<file path="src/rtl/pic_host_sequencer_pkg.sv">
// Shared types and constants for the PIC host sequencer: FSM states, write
// kinds, ICW1 flag positions and the ICW-step helper.
package pic_host_pkg;

  typedef enum logic [3:0] {
    S_IDLE, S_SETUP, S_STROBE, S_HOLD, S_NEXT,
    S_INTA1, S_GAP, S_INTA2, S_CAPTURE
`ifdef PIC_HOST_AUTO_EOI_EN
    , S_EOI
`endif
  } state_t;

  typedef enum logic [1:0] {OP_ICW, OP_OCW, OP_EOI} op_t;

  localparam int         ICW1_IC4_BIT  = 0;
  localparam int         ICW1_SNGL_BIT = 1;
  localparam int         ICW1_ID_BIT   = 4;
  localparam logic [7:0] OCW2_NS_EOI   = 8'h20;

  typedef struct packed {
    logic       more;
    logic [1:0] idx;
  } icw_step_t;

  // Which ICW follows ICW<idx+1>; ICW3 exists only in cascade mode, ICW4 only with IC4.
  function automatic icw_step_t icw_next(input logic [1:0] idx, input logic [7:0] icw1);
    icw_step_t s;
    s.more = 1'b0;
    s.idx  = 2'd0;
    case (idx)
      2'd0: begin s.more = 1'b1; s.idx = 2'd1; end
      2'd1: begin
        if (!icw1[ICW1_SNGL_BIT])    begin s.more = 1'b1; s.idx = 2'd2; end
        else if (icw1[ICW1_IC4_BIT]) begin s.more = 1'b1; s.idx = 2'd3; end
      end
      2'd2: if (icw1[ICW1_IC4_BIT]) begin s.more = 1'b1; s.idx = 2'd3; end
      default: ;
    endcase
    return s;
  endfunction

endpackage

</file>
<file path="src/rtl/pic_host_sequencer_if.sv">
// CPU-side pin bundle of the 8259-style PIC: write strobe, INTA, address and data.
interface pic_host_sequencer_if;
  logic       intr;
  logic [7:0] d_in;
  logic [7:0] d_out;
  logic       d_oe;
  logic       a0;
  logic       wr_n;
  logic       inta_n;

  modport master (input intr, d_in, output d_out, d_oe, a0, wr_n, inta_n);
  modport slave  (output intr, d_in, input d_out, d_oe, a0, wr_n, inta_n);
endinterface

</file>
<file path="src/rtl/pic_host_sequencer_timer.sv">
// Loadable down-counter timing the wr_n strobe, both INTA pulses and the INTA gap.
module pic_strobe_timer #(
  parameter int W = 8
) (
  input  logic         clk,
  input  logic         rst_n,
  input  logic         load,
  input  logic [W-1:0] load_val,
  input  logic         count,
  output logic         done
);
  logic [W-1:0] cnt;

  always_ff @(posedge clk or negedge rst_n) begin
    if (!rst_n)                    cnt <= '0;
    else if (load)                 cnt <= load_val;
    else if (count && cnt != '0)   cnt <= cnt - 1'b1;
  end

  assign done = (cnt == '0);
endmodule

</file>
<file path="src/rtl/pic_host_sequencer.sv">
// Bus master for an 8259-style PIC: ICW init sequence, OCW writes, two-pulse INTA.
// Define PIC_HOST_AUTO_EOI_EN to follow every INTA with a non-specific EOI write.
module pic_host_sequencer
  import pic_host_pkg::*;
#(
  parameter int WR_PULSE   = 2,
  parameter int INTA_PULSE = 2,
  parameter int INTA_GAP   = 1
) (
  input  logic                        clk,
  input  logic                        rst_n,
  input  logic                        init_start,
  input  logic [7:0]                  icw1,
  input  logic [7:0]                  icw2,
  input  logic [7:0]                  icw3,
  input  logic [7:0]                  icw4,
  input  logic                        ocw_req,
  input  logic                        ocw_a0,
  input  logic [7:0]                  ocw_data,
  output logic                        ocw_ack,
  pic_host_sequencer_if.master        bus,
  output logic [7:0]                  vector,
  output logic                        vector_valid,
  output logic                        init_done,
  output logic                        busy
);
  localparam logic [7:0] WR_LD       = 8'(WR_PULSE - 1);
  localparam logic [7:0] INTA_LD     = 8'(INTA_PULSE - 1);
  localparam logic [7:0] GAP_LD      = 8'(INTA_GAP - 1);
  localparam logic [7:0] ICW1_ID_SET = 8'(1 << ICW1_ID_BIT);

  state_t          state;
  op_t             op;
  logic [1:0]      icw_idx;
  logic [3:0][7:0] icw_r;
  logic            wr_n, inta_n, d_oe, a0;
  logic [7:0]      d_out;
  logic            tmr_load, tmr_count, tmr_done;
  logic [7:0]      tmr_val;
  icw_step_t       step;

  assign step = icw_next(icw_idx, icw_r[0]);

  // The timer is loaded in the cycle before a timed state, so its value is
  // ready on the first cycle of that state.
  // NOTE: every signal written in always_comb gets a default first, otherwise a latch is inferred.
  always_comb begin
    tmr_load = 1'b0;
    tmr_val  = '0;
    case (state)
      S_IDLE:  if (!init_start && init_done && bus.intr) begin tmr_load = 1'b1; tmr_val = INTA_LD; end
      S_SETUP: begin tmr_load = 1'b1; tmr_val = WR_LD; end
      S_INTA1: if (tmr_done) begin tmr_load = 1'b1; tmr_val = GAP_LD; end
      S_GAP:   if (tmr_done) begin tmr_load = 1'b1; tmr_val = INTA_LD; end
      default: ;
    endcase
  end

  assign tmr_count = (state == S_STROBE) || (state == S_INTA1) ||
                     (state == S_GAP)    || (state == S_INTA2);

  pic_strobe_timer #(.W(8)) u_timer (
    .clk      (clk),
    .rst_n    (rst_n),
    .load     (tmr_load),
    .load_val (tmr_val),
    .count    (tmr_count),
    .done     (tmr_done)
  );

  // NOTE: sequential state uses non-blocking assignments so every register samples pre-edge values.
  always_ff @(posedge clk or negedge rst_n) begin
    if (!rst_n) begin
      state        <= S_IDLE;
      op           <= OP_ICW;
      icw_idx      <= 2'd0;
      icw_r        <= '0;
      wr_n         <= 1'b1;
      inta_n       <= 1'b1;
      d_oe         <= 1'b0;
      a0           <= 1'b0;
      d_out        <= 8'h00;
      vector       <= 8'h00;
      vector_valid <= 1'b0;
      ocw_ack      <= 1'b0;
      init_done    <= 1'b0;
    end else begin
      ocw_ack      <= 1'b0;
      vector_valid <= 1'b0;
      case (state)
        S_IDLE: begin
          if (init_start) begin
            icw_r     <= {icw4, icw3, icw2, icw1};
            init_done <= 1'b0;
            op        <= OP_ICW;
            icw_idx   <= 2'd0;
            a0        <= 1'b0;
            d_out     <= icw1 | ICW1_ID_SET;
            d_oe      <= 1'b1;
            state     <= S_SETUP;
          end else if (init_done && bus.intr) begin
            inta_n <= 1'b0;
            state  <= S_INTA1;
          end else if (init_done && ocw_req) begin
            op    <= OP_OCW;
            a0    <= ocw_a0;
            d_out <= ocw_data;
            d_oe  <= 1'b1;
            state <= S_SETUP;
          end
        end
        S_SETUP: begin
          wr_n  <= 1'b0;
          state <= S_STROBE;
        end
        S_STROBE: if (tmr_done) begin
          wr_n  <= 1'b1;
          state <= S_HOLD;
        end
        S_HOLD: begin
          d_oe  <= 1'b0;
          state <= S_NEXT;
          if (op == OP_ICW && !step.more) init_done <= 1'b1;
          if (op == OP_OCW)               ocw_ack   <= 1'b1;
        end
        S_NEXT: begin
          if (op == OP_ICW && step.more) begin
            icw_idx <= step.idx;
            a0      <= 1'b1;
            d_out   <= icw_r[step.idx];
            d_oe    <= 1'b1;
            state   <= S_SETUP;
          end else begin
            state <= S_IDLE;
          end
        end
        S_INTA1: if (tmr_done) begin
          inta_n <= 1'b1;
          state  <= S_GAP;
        end
        S_GAP: if (tmr_done) begin
          inta_n <= 1'b0;
          state  <= S_INTA2;
        end
        S_INTA2: if (tmr_done) begin
          vector       <= bus.d_in;
          vector_valid <= 1'b1;
          inta_n       <= 1'b1;
          state        <= S_CAPTURE;
        end
`ifdef PIC_HOST_AUTO_EOI_EN
        S_CAPTURE: state <= S_EOI;
        S_EOI: begin
          op    <= OP_EOI;
          a0    <= 1'b0;
          d_out <= OCW2_NS_EOI;
          d_oe  <= 1'b1;
          state <= S_SETUP;
        end
`else
        S_CAPTURE: state <= S_IDLE;
`endif
        default: state <= S_IDLE;
      endcase
    end
  end

  assign bus.wr_n   = wr_n;
  assign bus.inta_n = inta_n;
  assign bus.d_oe   = d_oe;
  assign bus.a0     = a0;
  assign bus.d_out  = d_out;
  assign busy       = (state != S_IDLE);
endmodule

</file>
<file path="src/flat_wrapper.sv">
// flat-port wrapper written by rule: the top's interface ports become plain ports
module pic_host_sequencer_flat import pic_host_pkg::*;
#(
  parameter int WR_PULSE   = 2,
  parameter int INTA_PULSE = 2,
  parameter int INTA_GAP   = 1
)
  (clk, rst_n, init_start, icw1, icw2, icw3, icw4, ocw_req, ocw_a0, ocw_data, ocw_ack, vector, vector_valid, init_done, busy, bus_intr, bus_d_in, bus_d_out, bus_d_oe, bus_a0, bus_wr_n, bus_inta_n);
  pic_host_sequencer_if bus_i ();
  input  logic clk;
  input  logic rst_n;
  input  logic init_start;
  input  logic [7:0] icw1;
  input  logic [7:0] icw2;
  input  logic [7:0] icw3;
  input  logic [7:0] icw4;
  input  logic ocw_req;
  input  logic ocw_a0;
  input  logic [7:0] ocw_data;
  output logic ocw_ack;
  output logic [7:0] vector;
  output logic vector_valid;
  output logic init_done;
  output logic busy;
  input wire logic [$bits(bus_i.intr)-1:0] bus_intr;
  input wire logic [$bits(bus_i.d_in)-1:0] bus_d_in;
  output wire logic [$bits(bus_i.d_out)-1:0] bus_d_out;
  output wire logic [$bits(bus_i.d_oe)-1:0] bus_d_oe;
  output wire logic [$bits(bus_i.a0)-1:0] bus_a0;
  output wire logic [$bits(bus_i.wr_n)-1:0] bus_wr_n;
  output wire logic [$bits(bus_i.inta_n)-1:0] bus_inta_n;
  assign bus_i.intr = bus_intr;
  assign bus_i.d_in = bus_d_in;
  assign bus_d_out = bus_i.d_out;
  assign bus_d_oe = bus_i.d_oe;
  assign bus_a0 = bus_i.a0;
  assign bus_wr_n = bus_i.wr_n;
  assign bus_inta_n = bus_i.inta_n;
  pic_host_sequencer #(.WR_PULSE(WR_PULSE), .INTA_PULSE(INTA_PULSE), .INTA_GAP(INTA_GAP)) u_core (.clk(clk), .rst_n(rst_n), .init_start(init_start), .icw1(icw1), .icw2(icw2), .icw3(icw3), .icw4(icw4), .ocw_req(ocw_req), .ocw_a0(ocw_a0), .ocw_data(ocw_data), .ocw_ack(ocw_ack), .bus(bus_i), .vector(vector), .vector_valid(vector_valid), .init_done(init_done), .busy(busy));
endmodule
</file>
<file path="config.mk">
export PLATFORM = asap7
export DESIGN_NAME = pic_host_sequencer_flat
export DESIGN_NICKNAME = d
export VERILOG_FILES = /design/src/rtl/pic_host_sequencer_pkg.sv /design/src/rtl/pic_host_sequencer_if.sv /design/src/rtl/pic_host_sequencer_timer.sv /design/src/rtl/pic_host_sequencer.sv /design/src/flat_wrapper.sv
export SDC_FILE = /design/constraint.sdc
export NUM_CORES = 1
export LEC_CHECK = 0
export BUFFER_PORTS_ARGS = -buffer_cell BUFx2_ASAP7_75t_R
export CAP_MARGIN = 25
export CORE_UTILIZATION = 53
export CORNER = BC
export CTS_BUF_LIST = BUFx8_ASAP7_75t_R
export DETAILED_ROUTE_END_ITERATION = 10
export PLACE_DENSITY = 0.8
export SLEW_MARGIN = 30
export SYNTH_ARGS = -nofsm -noshare
export SYNTH_HDL_FRONTEND = slang
export SYNTH_HIERARCHICAL = 1
export SYNTH_MINIMUM_KEEP_SIZE = 0
export SYNTH_SLANG_ARGS = --single-unit
</file>
<file path="constraint.sdc">
# times in ps, capacitances in fF
create_clock -name clk -period 260 [get_ports clk]
set_input_delay 52 -clock clk [delete_from_list [all_inputs] [get_ports clk]]
set_output_delay 52 -clock clk [all_outputs]
set_load 0.5 [all_outputs]
</file>
==> metrics.cfg, run 1 <==
[global_routing]
grt_pass1_vias = 4039
grt.total_usage_pct = 9.80
grt_pass1_wl_mm = 1.93
grt_max_degree = 34
gr-total-overflow = 0

[finish]
area_delta_synth_final_pct = 23.1
fill_cells = 591
insertedDiodeCount = 0
fin_cells = 652
layout-drive-gt1-share_pct = 34.7
final_nets = 625

[detailed_routing]
drc_errors = 0
ant_nets = 0
drt-pass1-iter-count = 4
wl_mm = 1.18
avgRoutedWirePerCell_um = 1.81
vias = 4324
drt_iter0_markers = 216
drt-vias-per-instance = 6.63

[placement]
place_congestion = 0.574
port_buffers = 77
dp_slack_ps = 5.90
hpwl_um = 895
dpl.cell_count = 636

[sta]
fmax_ghz = 4.07
rsz0062_at_grt = false
skew_ps = 2.52
slew_headroom_pct = 62.6
worstMarginPinSlew_ps = 120
layout_setup_ws_ps = 14.2
finalSetupViolations = 0
tns_ps = 0
slew_viol_final = 0
final.period_utilization_pct = 94.5
fin_crit_ps = 246
hold_viol = 0

[logic_synthesis]
synth.yosys.warnings = 34
synth_xor_area_share_pct = 0.840
synth_area_per_cell_um2 = 0.139
synthSimpleGateAreaFrac_pct = 18.2
yosys.area.top_type = DFFASRHQNx1
synthArstFlopShare_pct = 100
synth_area_leaders = DFFASRHQNx1 (46%), AO21x1 (10%), NOR2x1 (5.0%)
synthTopCellsByCount = DFFASRHQNx1 (70), AO21x1 (68), INVx1 (52)
synth_cells = 411
synth_comb_area_leader = compound AO/OA/AOI/OAI gates
yosysMostFrequentCell = DFFASRHQNx1
synth-seq-area-share_pct = 46.3
synth_cell_types = 32
synthAdderAreaFrac_pct = 0
synthFlopType = DFFASRHQNx1
syn-cell-area_um2 = 57.3
yosys.area.top_type_share_pct = 46.3
synth-seq-cells = 70
synth_compound_area_share_pct = 26.9

[clock_tree]
cts_buffers = 9
cts.clk_slew.worst_paths_ps = 12
cts.path.max_buffers = 2
worstSkewPairLatency_ps = 40
htreeDepth = 3
cts_sinks = 70
cts_hold_buffers = 0
clock-root-buffer = BUFx8
cts_tree = done

[power_and_ir_drop]
switchingPower_mw = 0.885
p_int_mw = 1.47
combinationalPowerShare_pct = 51.9
p_sw_share_pct = 37.6
p_per_area_nw_per_um2 = 33400
irDropWorstVdd_uv = 9980
leakagePower_nw = 35.1
p_clk_share_pct = 14.7
share_seq_of_total_power_pct = 33.4

[die]
fp.dieH_um = 12.4
core.rowCount = 38
die_w_um = 12.4
io_pins = 78
initial_core_util_pct = 54.1
coreArea_um2 = 106
die_area_um2 = 154

[hold_path]
min_path_type = input pin to flop
min-delay-start = icw2[2]

[setup_path]
r2r-start = u_core/u_timer/cnt[5]
worst-path-buf-inv = 1
cp_slowest_cell = DFFASRHQNx1
cp.arrival_ps = 281
critPathTopFamily = simple AND/OR/NAND/NOR gates
cp_max_fo = 11
max_stage_delay_ps = 49
crit_chain = AND4x2 -> AND2x2 -> OR2x2 -> AO32x1 -> AO21x2 -> INVx2 -> AND4x2 -> AOI21x1 -> OA211x2
required_ps = 295
cp-end-kind = flop
crit_top_cell = AND4x2
path_class = flop to flop
cp-startpoint = u_core/u_timer/cnt[5]
startpoint_type = flop

[job]
drv_cap = 0

[outcome]
status = complete, no violations

==> flip-flops by register name, indices dropped and copies added, names as in the netlist <==
signal and cells:
u_core/bus.a0 1, u_core/ocw_ack 1, u_core/bus.inta_n 1, u_core/vector_valid 1
u_core/icw_r 32, u_core/vector 8, u_core/icw_idx 2, u_core/bus.d_out 8
u_core/state 4, u_core/bus.d_oe 1, u_core/bus.wr_n 1, u_core/u_timer/cnt 8
u_core/op 1, u_core/init_done 1
==> layout make-up <==
class                           count  area, um^2  area share (%)
Clock buffer                       11        1.92            2.73
Clock inverter                      5       0.292           0.414
Inverter                           52        2.29            3.25
Multi-Input combinational cell    263        26.3            37.3
Sequential cell                    70        26.5            37.7
Tap cell                           76        2.22            3.15
Tie cell                           77        3.37            4.78
Timing Repair Buffer               98        7.57            10.7
==> cells in the final DEF (no fill, tap or decap), types with 2 or more instances in the layout <==
master	count
OR3x4	2
BUFx8	11
OAI22x1	7
AO21x1	67
AND4x2	5
OAI21x1	13
AND4x1	2
OR4x1	4
INVx2	4
NAND2x1	14
AO32x1	3
OR3x1	8
AO221x1	7
BUFx2	77
BUFx6f	2
OA211x2	20
INVx1	52
OA21x2	17
DFFASRHQNx1	70
AOI21x1	8
OR2x2	8
NOR2x1	33
TIEHIx1	70
TIELOx1	7
AND3x1	8
BUFx3	19
AND2x2	28
XOR2x2	2
==> stage by stage <==
| step | hold WS (ps) | util [%] | power (mW) | instance area (um^2) |
|---|---|---|---|---|
| after floorplan | 26.2 | - | 1.83 | 60.5 |
| after global placement | 38.5 | 64.5 | 1.98 | 68.2 |
| after detailed placement | 39.0 | 64.5 | 2.00 | 68.2 |
| after CTS | 22.6 | 66.6 | 2.35 | 70.5 |
| after global routing | 22.1 | 66.6 | 2.43 | 70.5 |
| final | 23.9 | 66.6 | 2.35 | 70.5 |
==> kinds of logic after synthesis <==
group,Yosys count
flip-flops,70
other,3
AND/OR/NAND/NOR,114
XOR/XNOR,3
AO/OA/AOI/OAI,146
buffers and inverters,75
==> power by group through the flow <==
stage | combinational (mW) | sequential [mW] | clock (mW)
2_1_floorplan | 1.06 | 0.769 | 0
3_3_place_gp | 1.19 | 0.788 | 0
3_5_place_dp | 1.21 | 0.791 | 0
4_1_cts | 1.22 | 0.785 | 0.348
5_1_grt | 1.28 | 0.795 | 0.361
6_report | 1.22 | 0.786 | 0.347
==> metal layers <==
layer  track usage (%)  wire length (um)  part of all wire [%]
M6                   0                 0                     0
M7                   0                 0                     0
M2                23.4               442                    37
M5                3.29                50                   4.2
M3                18.8               559                    47
M4                3.08               126                    11
==> timing repair <==
action / in CTS / in global routing
setup endpoints to repair: 0 / 3
resized for setup: 0 / 1
setup buffers: 0 / 0
==> worst paths after layout <==
kind | to | slack, ps | cells past startpoint
min in group asynchronous | u_core/state[3] | 31 | 1
max in group asynchronous | u_core/u_timer/cnt[3] | 162 | 2
hold reg to reg | u_core/bus.d_out[4] | 39 | 1
setup / recovery | u_core/u_timer/cnt[4] | 14 | 9
setup reg to reg | u_core/u_timer/cnt[4] | 14 | 9
hold / removal | u_core/icw_r[10] | 24 | 2
(Power assumes the default switching activity.)
==> run 2: changes to the inputs <==
--- a/config.mk
+++ b/config.mk
@@ -7,14 +7,13 @@
 export LEC_CHECK = 0
 export BUFFER_PORTS_ARGS = -buffer_cell BUFx2_ASAP7_75t_R
 export CAP_MARGIN = 25
-export CORE_UTILIZATION = 53
+export CORE_UTILIZATION = 55
 export CORNER = BC
 export CTS_BUF_LIST = BUFx8_ASAP7_75t_R
 export DETAILED_ROUTE_END_ITERATION = 10
+export GPL_TIMING_DRIVEN = 0
 export PLACE_DENSITY = 0.8
 export SLEW_MARGIN = 30
 export SYNTH_ARGS = -nofsm -noshare
 export SYNTH_HDL_FRONTEND = slang
-export SYNTH_HIERARCHICAL = 1
-export SYNTH_MINIMUM_KEEP_SIZE = 0
 export SYNTH_SLANG_ARGS = --single-unit
==> constraint.sdc (replaced) <==
# times in ps, capacitances in fF
create_clock -name clk -period 251 [get_ports clk]
set_input_delay 50.2 -clock clk [delete_from_list [all_inputs] [get_ports clk]]
set_output_delay 50.2 -clock clk [all_outputs]
set_load 0.5 [all_outputs]
==> run 2 against run 1 <==
  * Worst setup slack improved by 18 ps
  * Largest power group unchanged
  * Utilization increased by 2.7 points
  * Sequential share of layout area increased by 0.51 points
  * Clock-buffer cell count decreased by 1
  * Cell count decreased by 5.2%
  * Sequential power increased by 6.4%
  * Synthesized cell count decreased by 7.3%
  * Combinational power about the same
  * Flip-flop and latch count unchanged
  * Via count decreased by 7.5%
==> metrics.cfg, run 2 <==
[logic_synthesis]
synth_area_leaders = DFFASRHQNx1 (47%), AO21x1 (8.3%), NOR2x1 (5.6%)
synthArstFlopShare_pct = 100  ; unchanged
synth.yosys.warnings = 1  ; -97%
yosysMostFrequentCell = DFFASRHQNx1
synthTopCellsByCount = DFFASRHQNx1 (70), AO21x1 (53), NOR2x1 (36)
synth_cells = 381  ; -7.3%
yosys.area.top_type_share_pct = 47.4  ; +1.0 points
synth-seq-cells = 70  ; unchanged
synth_area_per_cell_um2 = 0.147  ; +5.6%
synth-seq-area-share_pct = 47.4  ; +1.0 points
syn-cell-area_um2 = 56.0  ; -2.1%
synthFlopType = DFFASRHQNx1
synth_cell_types = 32  ; unchanged
yosys.area.top_type = DFFASRHQNx1

[global_routing]
grt_pass1_vias = 3794  ; -6.1%
grt_max_degree = 71  ; +110%
grt.total_usage_pct = 9.10  ; -0.70 points
grt_pass1_wl_mm = 1.74  ; -9.9%
gr-total-overflow = 0  ; unchanged

[placement]
hpwl_um = 804  ; -10%
port_buffers = 77  ; unchanged
place_congestion = 0.552  ; -3.9%
dpl_cell_area_um2 = 66.8  ; -2.1%

[setup_path]
cp_max_fo = 9  ; -2
worstRegToRegCells = 7  ; -2
cp.arrival_ps = 169  ; -112 ps
startpoint_type = flop
path_class = flop to output port
cp-endpoint = busy
cp-end-kind = output port
r2r-start = u_core.icw_r[0]
cp-startpoint = u_core.state[1]
r2r_end = u_core.bus.d_out[2]
required_ps = 201  ; -94 ps
rrSetupSlack_ps = 35  ; +20 ps

[clock_tree]
cts_resized = 0  ; unchanged
cts_hold_buffers = 0  ; unchanged
htreeDepth = 3  ; unchanged
cts.clk_slew.worst_paths_ps = 13  ; about the same
cts.path.max_buffers = 2  ; unchanged
worstSkewPairLatency_ps = 40  ; about the same
cts_tree = done
clock-root-buffer = BUFx8
cts_setup_buffers = 0  ; unchanged
cts_buffers = 9  ; unchanged
cts_sinks = 70  ; unchanged

[die]
io_pins = 78  ; unchanged
fp.dieH_um = 12.1  ; -2.4%
initial_core_util_pct = 55.8  ; +1.7 points
die_w_um = 12.1  ; -2.4%
core.rowCount = 37  ; -2.6%
coreArea_um2 = 100  ; -5.2%
die_area_um2 = 146  ; -4.8%

[detailed_routing]
avgRoutedWirePerCell_um = 1.69  ; -6.8%
drc_errors = 0  ; unchanged
drt_iter0_markers = 76  ; -65%
wl_mm = 1.04  ; -12%
ant_nets = 0  ; unchanged
vias = 4000  ; -7.5%
drt-pass1-iter-count = 4  ; unchanged
drt-vias-per-instance = 6.47  ; -2.4%

[finish]
final_nets = 594  ; -5.0%
largest_register = u_core.icw_r
final_cell_mix = BUFx2 (89), DFFASRHQNx1 (70), TIEHIx1 (70), AO21x1 (53)
final_util_pct = 69.3  ; +2.7 points
seq_area_um2 = 26.5  ; unchanged
fill_cells = 561  ; -5.1%
multi_input_area_um2 = 25.8  ; -1.9%
layout-drive-gt1-share_pct = 34.7  ; about the same
mostFrequentLayoutCell = BUFx2
final_area_um2 = 69.5  ; -1.3%
largest_register_ffs = 32  ; unchanged
area_delta_synth_final_pct = 24.1
insertedDiodeCount = 0  ; unchanged

[job]
drv_cap = 0  ; unchanged

[outcome]
status = complete, no violations

[sta]
hold_viol = 0  ; unchanged
slew_headroom_pct = 69.1  ; +6.5 points
skew_ps = 2.67  ; +0.153 ps
rsz0062_at_grt = false
finalSetupViolations = 0  ; unchanged
tns_ps = 0  ; unchanged
fmax_ghz = 4.57
final.period_utilization_pct = 87.1
slew_viol_final = 0  ; unchanged
worstMarginPinSlew_ps = 98.9  ; -20.8 ps
fin_crit_ps = 219

[power_and_ir_drop]
finalPower_mw = 2.41  ; +2.7%
leakagePower_nw = 33.8  ; -3.8%
irDropWorstVdd_uv = 10200  ; +2.6%
p_per_area_nw_per_um2 = 34700  ; +4.0%

[hold_path]
min_path_type = input pin to async pin

run 2: cell count changes after synthesis, moves of 6 or more:
| cell | change |
|---|---|
| INVx1 | -17 |
| AO21x1 | -15 |
| OA21x2 | +7 |
| AND3x1 | +6 |
| AO221x1 | -6 |
| OA211x2 | -11 |
| AND2x2 | -7 |
| AOI211x1 | +13 |
run 2: cell families (layout without fill, tap and decap cells):
| logic type | after synthesis | count (layout) | synth area share (%) |
|---|---|---|---|
| XOR/XNOR | 3 | 3 | 0.859 |
| buffers and inverters | 60 | 154 | 6.56 |
| AO/OA/AOI/OAI | 135 | 135 | 26.7 |
| other | 1 | 70 | 0.0781 |
| AND/OR/NAND/NOR | 112 | 112 | 18.4 |
| flip-flops | 70 | 70 | 47.4 |
run 2: worst max-delay path, stage by stage, from the launching register on:
cell	delay [ps]
DFFASRHQNx1	42
BUFx6f	16
AND3x1	20
BUFx6f	17
NAND2x1	13
BUFx2	17
run 2: how the worst min path moves through the flow:
stage / slack (ps) / cells past startpoint / from / endpoint
after detailed placement: 39 / 1 / u_core.bus.d_out[3] / u_core.bus.d_out[3]
after floorplan: 24 / 0 / rst_n / u_core.bus.inta_n
final: 21 / 1 / rst_n / u_core.bus.d_out[6]
after global routing: 20 / 2 / bus_d_in[6] / u_core.vector[6]
after global placement: 39 / 1 / u_core.bus.d_out[3] / u_core.bus.d_out[3]
after CTS: 22 / 2 / bus_d_in[6] / u_core.vector[6]
run 2: report_power, final:
group / internal, mW / leakage [nW] / total, mW / switching, mW
Clock: 0.187 / 1.72 / 0.340 / 0.153
Combinational: 0.637 / 24.1 / 1.24 / 0.602
Sequential: 0.673 / 7.92 / 0.836 / 0.163
run 2: stage by stage:
stage / cells / worst slack (ps) / hold slack, ps
global route: 618 / 27.1 / 20.2
global placement: 601 / 31.2 / 38.5
detailed placement: 601 / 31.0 / 38.8
CTS: 616 / 32.6 / 21.6
floorplan: 450 / 52.2 / 24.4
finish: 618 / 32.3 / 20.6
run 2: layout make-up:
cell class                 instances  area share, %
sequential                        70           38.2
multi-input combinational        250           37.1
timing repair buffer              79           9.00
tie                               70           4.40
tap                               74           3.10
buffer                            21           2.73
inverter                          39           2.56
clock buffer                      10           2.52
clock inverter                     5          0.461
run 2: routing by layer:
| layer | part of all wire [%] | GRT usage (%) | up-vias | wire length (um) |
|---|---|---|---|---|
| M1 | - | - | 1550 | - |
| M2 | 39 | 22.0 | 2124 | 404 |
| M3 | 44 | 16.3 | 280 | 463 |
| M4 | 11 | 3.38 | 46 | 116 |
| M5 | 5.5 | 3.75 | 0 | 57 |
| M6 | 0 | 0 | 0 | 0 |
| M7 | 0 | 0 | - | 0 |
==> run 3: changes to the inputs <==
--- a/config.mk
+++ b/config.mk
@@ -7,6 +7,7 @@
 export LEC_CHECK = 0
 export BUFFER_PORTS_ARGS = -buffer_cell BUFx2_ASAP7_75t_R
 export CAP_MARGIN = 25
+export CORE_ASPECT_RATIO = 1.25
 export CORE_UTILIZATION = 55
 export CORNER = BC
 export CTS_BUF_LIST = BUFx8_ASAP7_75t_R
==> run 3 against run 2 <==
  * Routed wire length grew 2.9%
  * Worst hold slack lost 4.9 ps
  * Utilization grew 0.86 points
  * Worst setup slack worse by 0.12 ps
  * Global-route usage up 0.21 points
  * Register-to-register slack hardly changed
  * Flip-flop and latch count did not move
  * Clock power is 4% lower
  * Sequential share of layout area hardly changed
  * Total power shrank 0.44%
  * Die area is 0.17% higher
==> metrics.cfg, run 3 (synthesized netlist as in run 2, its figures left out) <==
[sta]
hold_viol = 0  ; unchanged
fin_crit_ps = 219  ; +0.117 ps
rsz0062_at_grt = false
skew_ps = 2.75  ; +0.0816 ps
finalSetupViolations = 0  ; unchanged
layout_setup_ws_ps = 32.2  ; -0.117 ps
fmax_ghz = 4.57  ; about the same
slew_viol_final = 0  ; unchanged
worstMarginPinSlew_ps = 76.5  ; -22.4 ps
tns_ps = 0  ; unchanged
slew_headroom_pct = 76.1  ; +7.0 points
holdWs_ps = 15.8  ; -4.87 ps
final.period_utilization_pct = 87.2  ; about the same

[setup_path]
critPathTopFamily = buffers and inverters
cp-end-kind = output port
worst-path-buf-inv = 3  ; unchanged
max_stage_delay_ps = 43  ; about the same
cp.arrival_ps = 169  ; about the same
required_ps = 201  ; about the same
crit_top_cell = BUFx6f
cp_max_fo = 9  ; unchanged
startpoint_type = flop
path_class = flop to output port
cp_slowest_cell = DFFASRHQNx1
crit_chain = BUFx6f -> AND3x1 -> BUFx6f -> NAND2x1 -> BUFx2

[finish]
layout-drive-gt1-share_pct = 34.5  ; -0.24 points
final_cell_mix = BUFx2 (89), DFFASRHQNx1 (70), TIEHIx1 (70), AO21x1 (53)
largest_register_ffs = 32  ; unchanged
mostFrequentLayoutCell = BUFx2
largest_register = u_core.icw_r
insertedDiodeCount = 0  ; unchanged
final_nets = 594  ; unchanged
fin_cells = 624  ; +0.97%
area_delta_synth_final_pct = 24.3

[power_and_ir_drop]
share_seq_of_total_power_pct = 34.8  ; +0.2 points
p_sw_share_pct = 37.9  ; -0.13 points
p_clk_share_pct = 13.6  ; -0.5 points
irDropWorstVdd_uv = 9740  ; -4.9%
p_per_area_nw_per_um2 = 34500  ; -0.57%
switchingPower_mw = 0.911  ; -0.79%
p_int_mw = 1.49  ; -0.24%
leakagePower_nw = 33.7  ; -0.29%
combinationalPowerShare_pct = 51.6  ; +0.3 points

[placement]
dp_slack_ps = 29.3  ; -1.69 ps
place_congestion = 0.567  ; +2.8%
dpl.cell_count = 609  ; +1.3%
hpwl_um = 829  ; +3.2%
port_buffers = 77  ; unchanged

[hold_path]
min_path_type = input pin to async pin

[clock_tree]
cts_buffers = 9  ; unchanged
clock-root-buffer = BUFx8
htreeDepth = 3  ; unchanged
worstSkewPairLatency_ps = 41  ; about the same
cts_tree = done
cts_hold_buffers = 0  ; unchanged
cts.clk_slew.worst_paths_ps = 12  ; about the same
cts_resized = 0  ; unchanged
cts.path.max_buffers = 2  ; unchanged
cts_setup_buffers = 0  ; unchanged
cts_sinks = 70  ; unchanged

[detailed_routing]
vias = 4019  ; +0.48%
drt-vias-per-instance = 6.44  ; -0.49%
drt_iter0_markers = 78  ; +2.6%
drt-pass1-iter-count = 4  ; unchanged
avgRoutedWirePerCell_um = 1.72  ; +1.9%
m3_length_um = 506  ; +9.3%
wl_mm = 1.07  ; +2.9%
wirelength_m2_um = 391  ; -3.2%
ant_nets = 0  ; unchanged
wl_m4_um = 124  ; +6.9%
drc_errors = 0  ; unchanged

[global_routing]
grt_pass1_vias = 3932  ; +3.6%
grt.total_usage_pct = 9.31  ; +0.21 points
gr-total-overflow = 0  ; unchanged
grt_max_degree = 71  ; unchanged
grt_pass1_wl_mm = 1.78  ; +2.4%

[die]
initial_core_util_pct = 56.5  ; +0.62 points
io_pins = 78  ; unchanged
die_w_um = 11.0  ; -8.8%
coreArea_um2 = 99.2  ; -1.1%
core.rowCount = 41  ; +11%
fp.dieH_um = 13.3  ; +9.8%
die_area_um2 = 146  ; +0.17%

[outcome]
status = complete, no violations

[job]
drv_cap = 0  ; unchanged

==> run 3: cell count changes in the layout (fill, tap and decap cells not counted) <==
cell,before,now
INVx4,1,0
INVx2,5,4
==> run 3: power by group through the flow <==
stage	Sequential [mW]	Combinational [mW]	Clock, mW
6_report	0.836	1.24	0.327
4_1_cts	0.837	1.24	0.329
3_5_place_dp	0.842	1.24	0
2_1_floorplan	0.819	1.06	0
5_1_grt	0.848	1.30	0.344
3_3_place_gp	0.841	1.22	0
==> run 3: path summary, 6_finish.rpt <==
check	from	endpoint	slack, ps	depth (start not counted)
setup / recovery	u_core.state[0]	busy	32	5
hold / removal	rst_n	u_core.vector[4]	16	1
setup reg to reg	u_core.icw_r[0]	u_core.bus.d_out[3]	35	7
hold reg to reg	u_core.bus.d_out[2]	u_core.bus.d_out[2]	39	1
max in group asynchronous	rst_n	u_core.bus.wr_n	172	2
min in group clk	icw4[1]	u_core.icw_r[25]	22	2
==> run 3: layout make-up <==
type | count | area [um^2]
Tie cell | 70 | 3.06
Multi-Input combinational cell | 250 | 25.8
Sequential cell | 70 | 26.5
Tap cell | 82 | 2.39
Timing Repair Buffer | 79 | 6.25
Fill cell | 580 | 29.6
Buffer | 21 | 1.90
Clock inverter | 3 | 0.175
Inverter | 39 | 1.78
Clock buffer | 10 | 1.75
==> run 3: metal layers <==
metal	vias to the layer above	GRT usage, %	share of wire [%]
M2	2178	21.5	36
M5	2	3.80	4.6
M7	-	0	0
M3	246	17.1	47
M6	0	0	0
M1	1548	-	-
M4	45	4.02	12
==> run 3: worst register-to-register path: cells and delay by family, from the launching register on <==
| kind | cells | stage delay (ps) |
|---|---|---|
| AO/OA/AOI/OAI | 4 | 76 |
| buffers and inverters | 2 | 49 |
| flip-flops | 1 | 54 |
| AND/OR/NAND/NOR | 1 | 22 |
==> run 3: per-stage QoR <==
stage	instance area, um^2	util (%)	total power, mW
floorplan	59.0	-	1.88
global placement	67.1	67.6	2.06
detailed placement	67.1	67.6	2.08
CTS	69.0	69.5	2.40
global route	69.6	70.2	2.50
finish	69.6	70.2	2.40
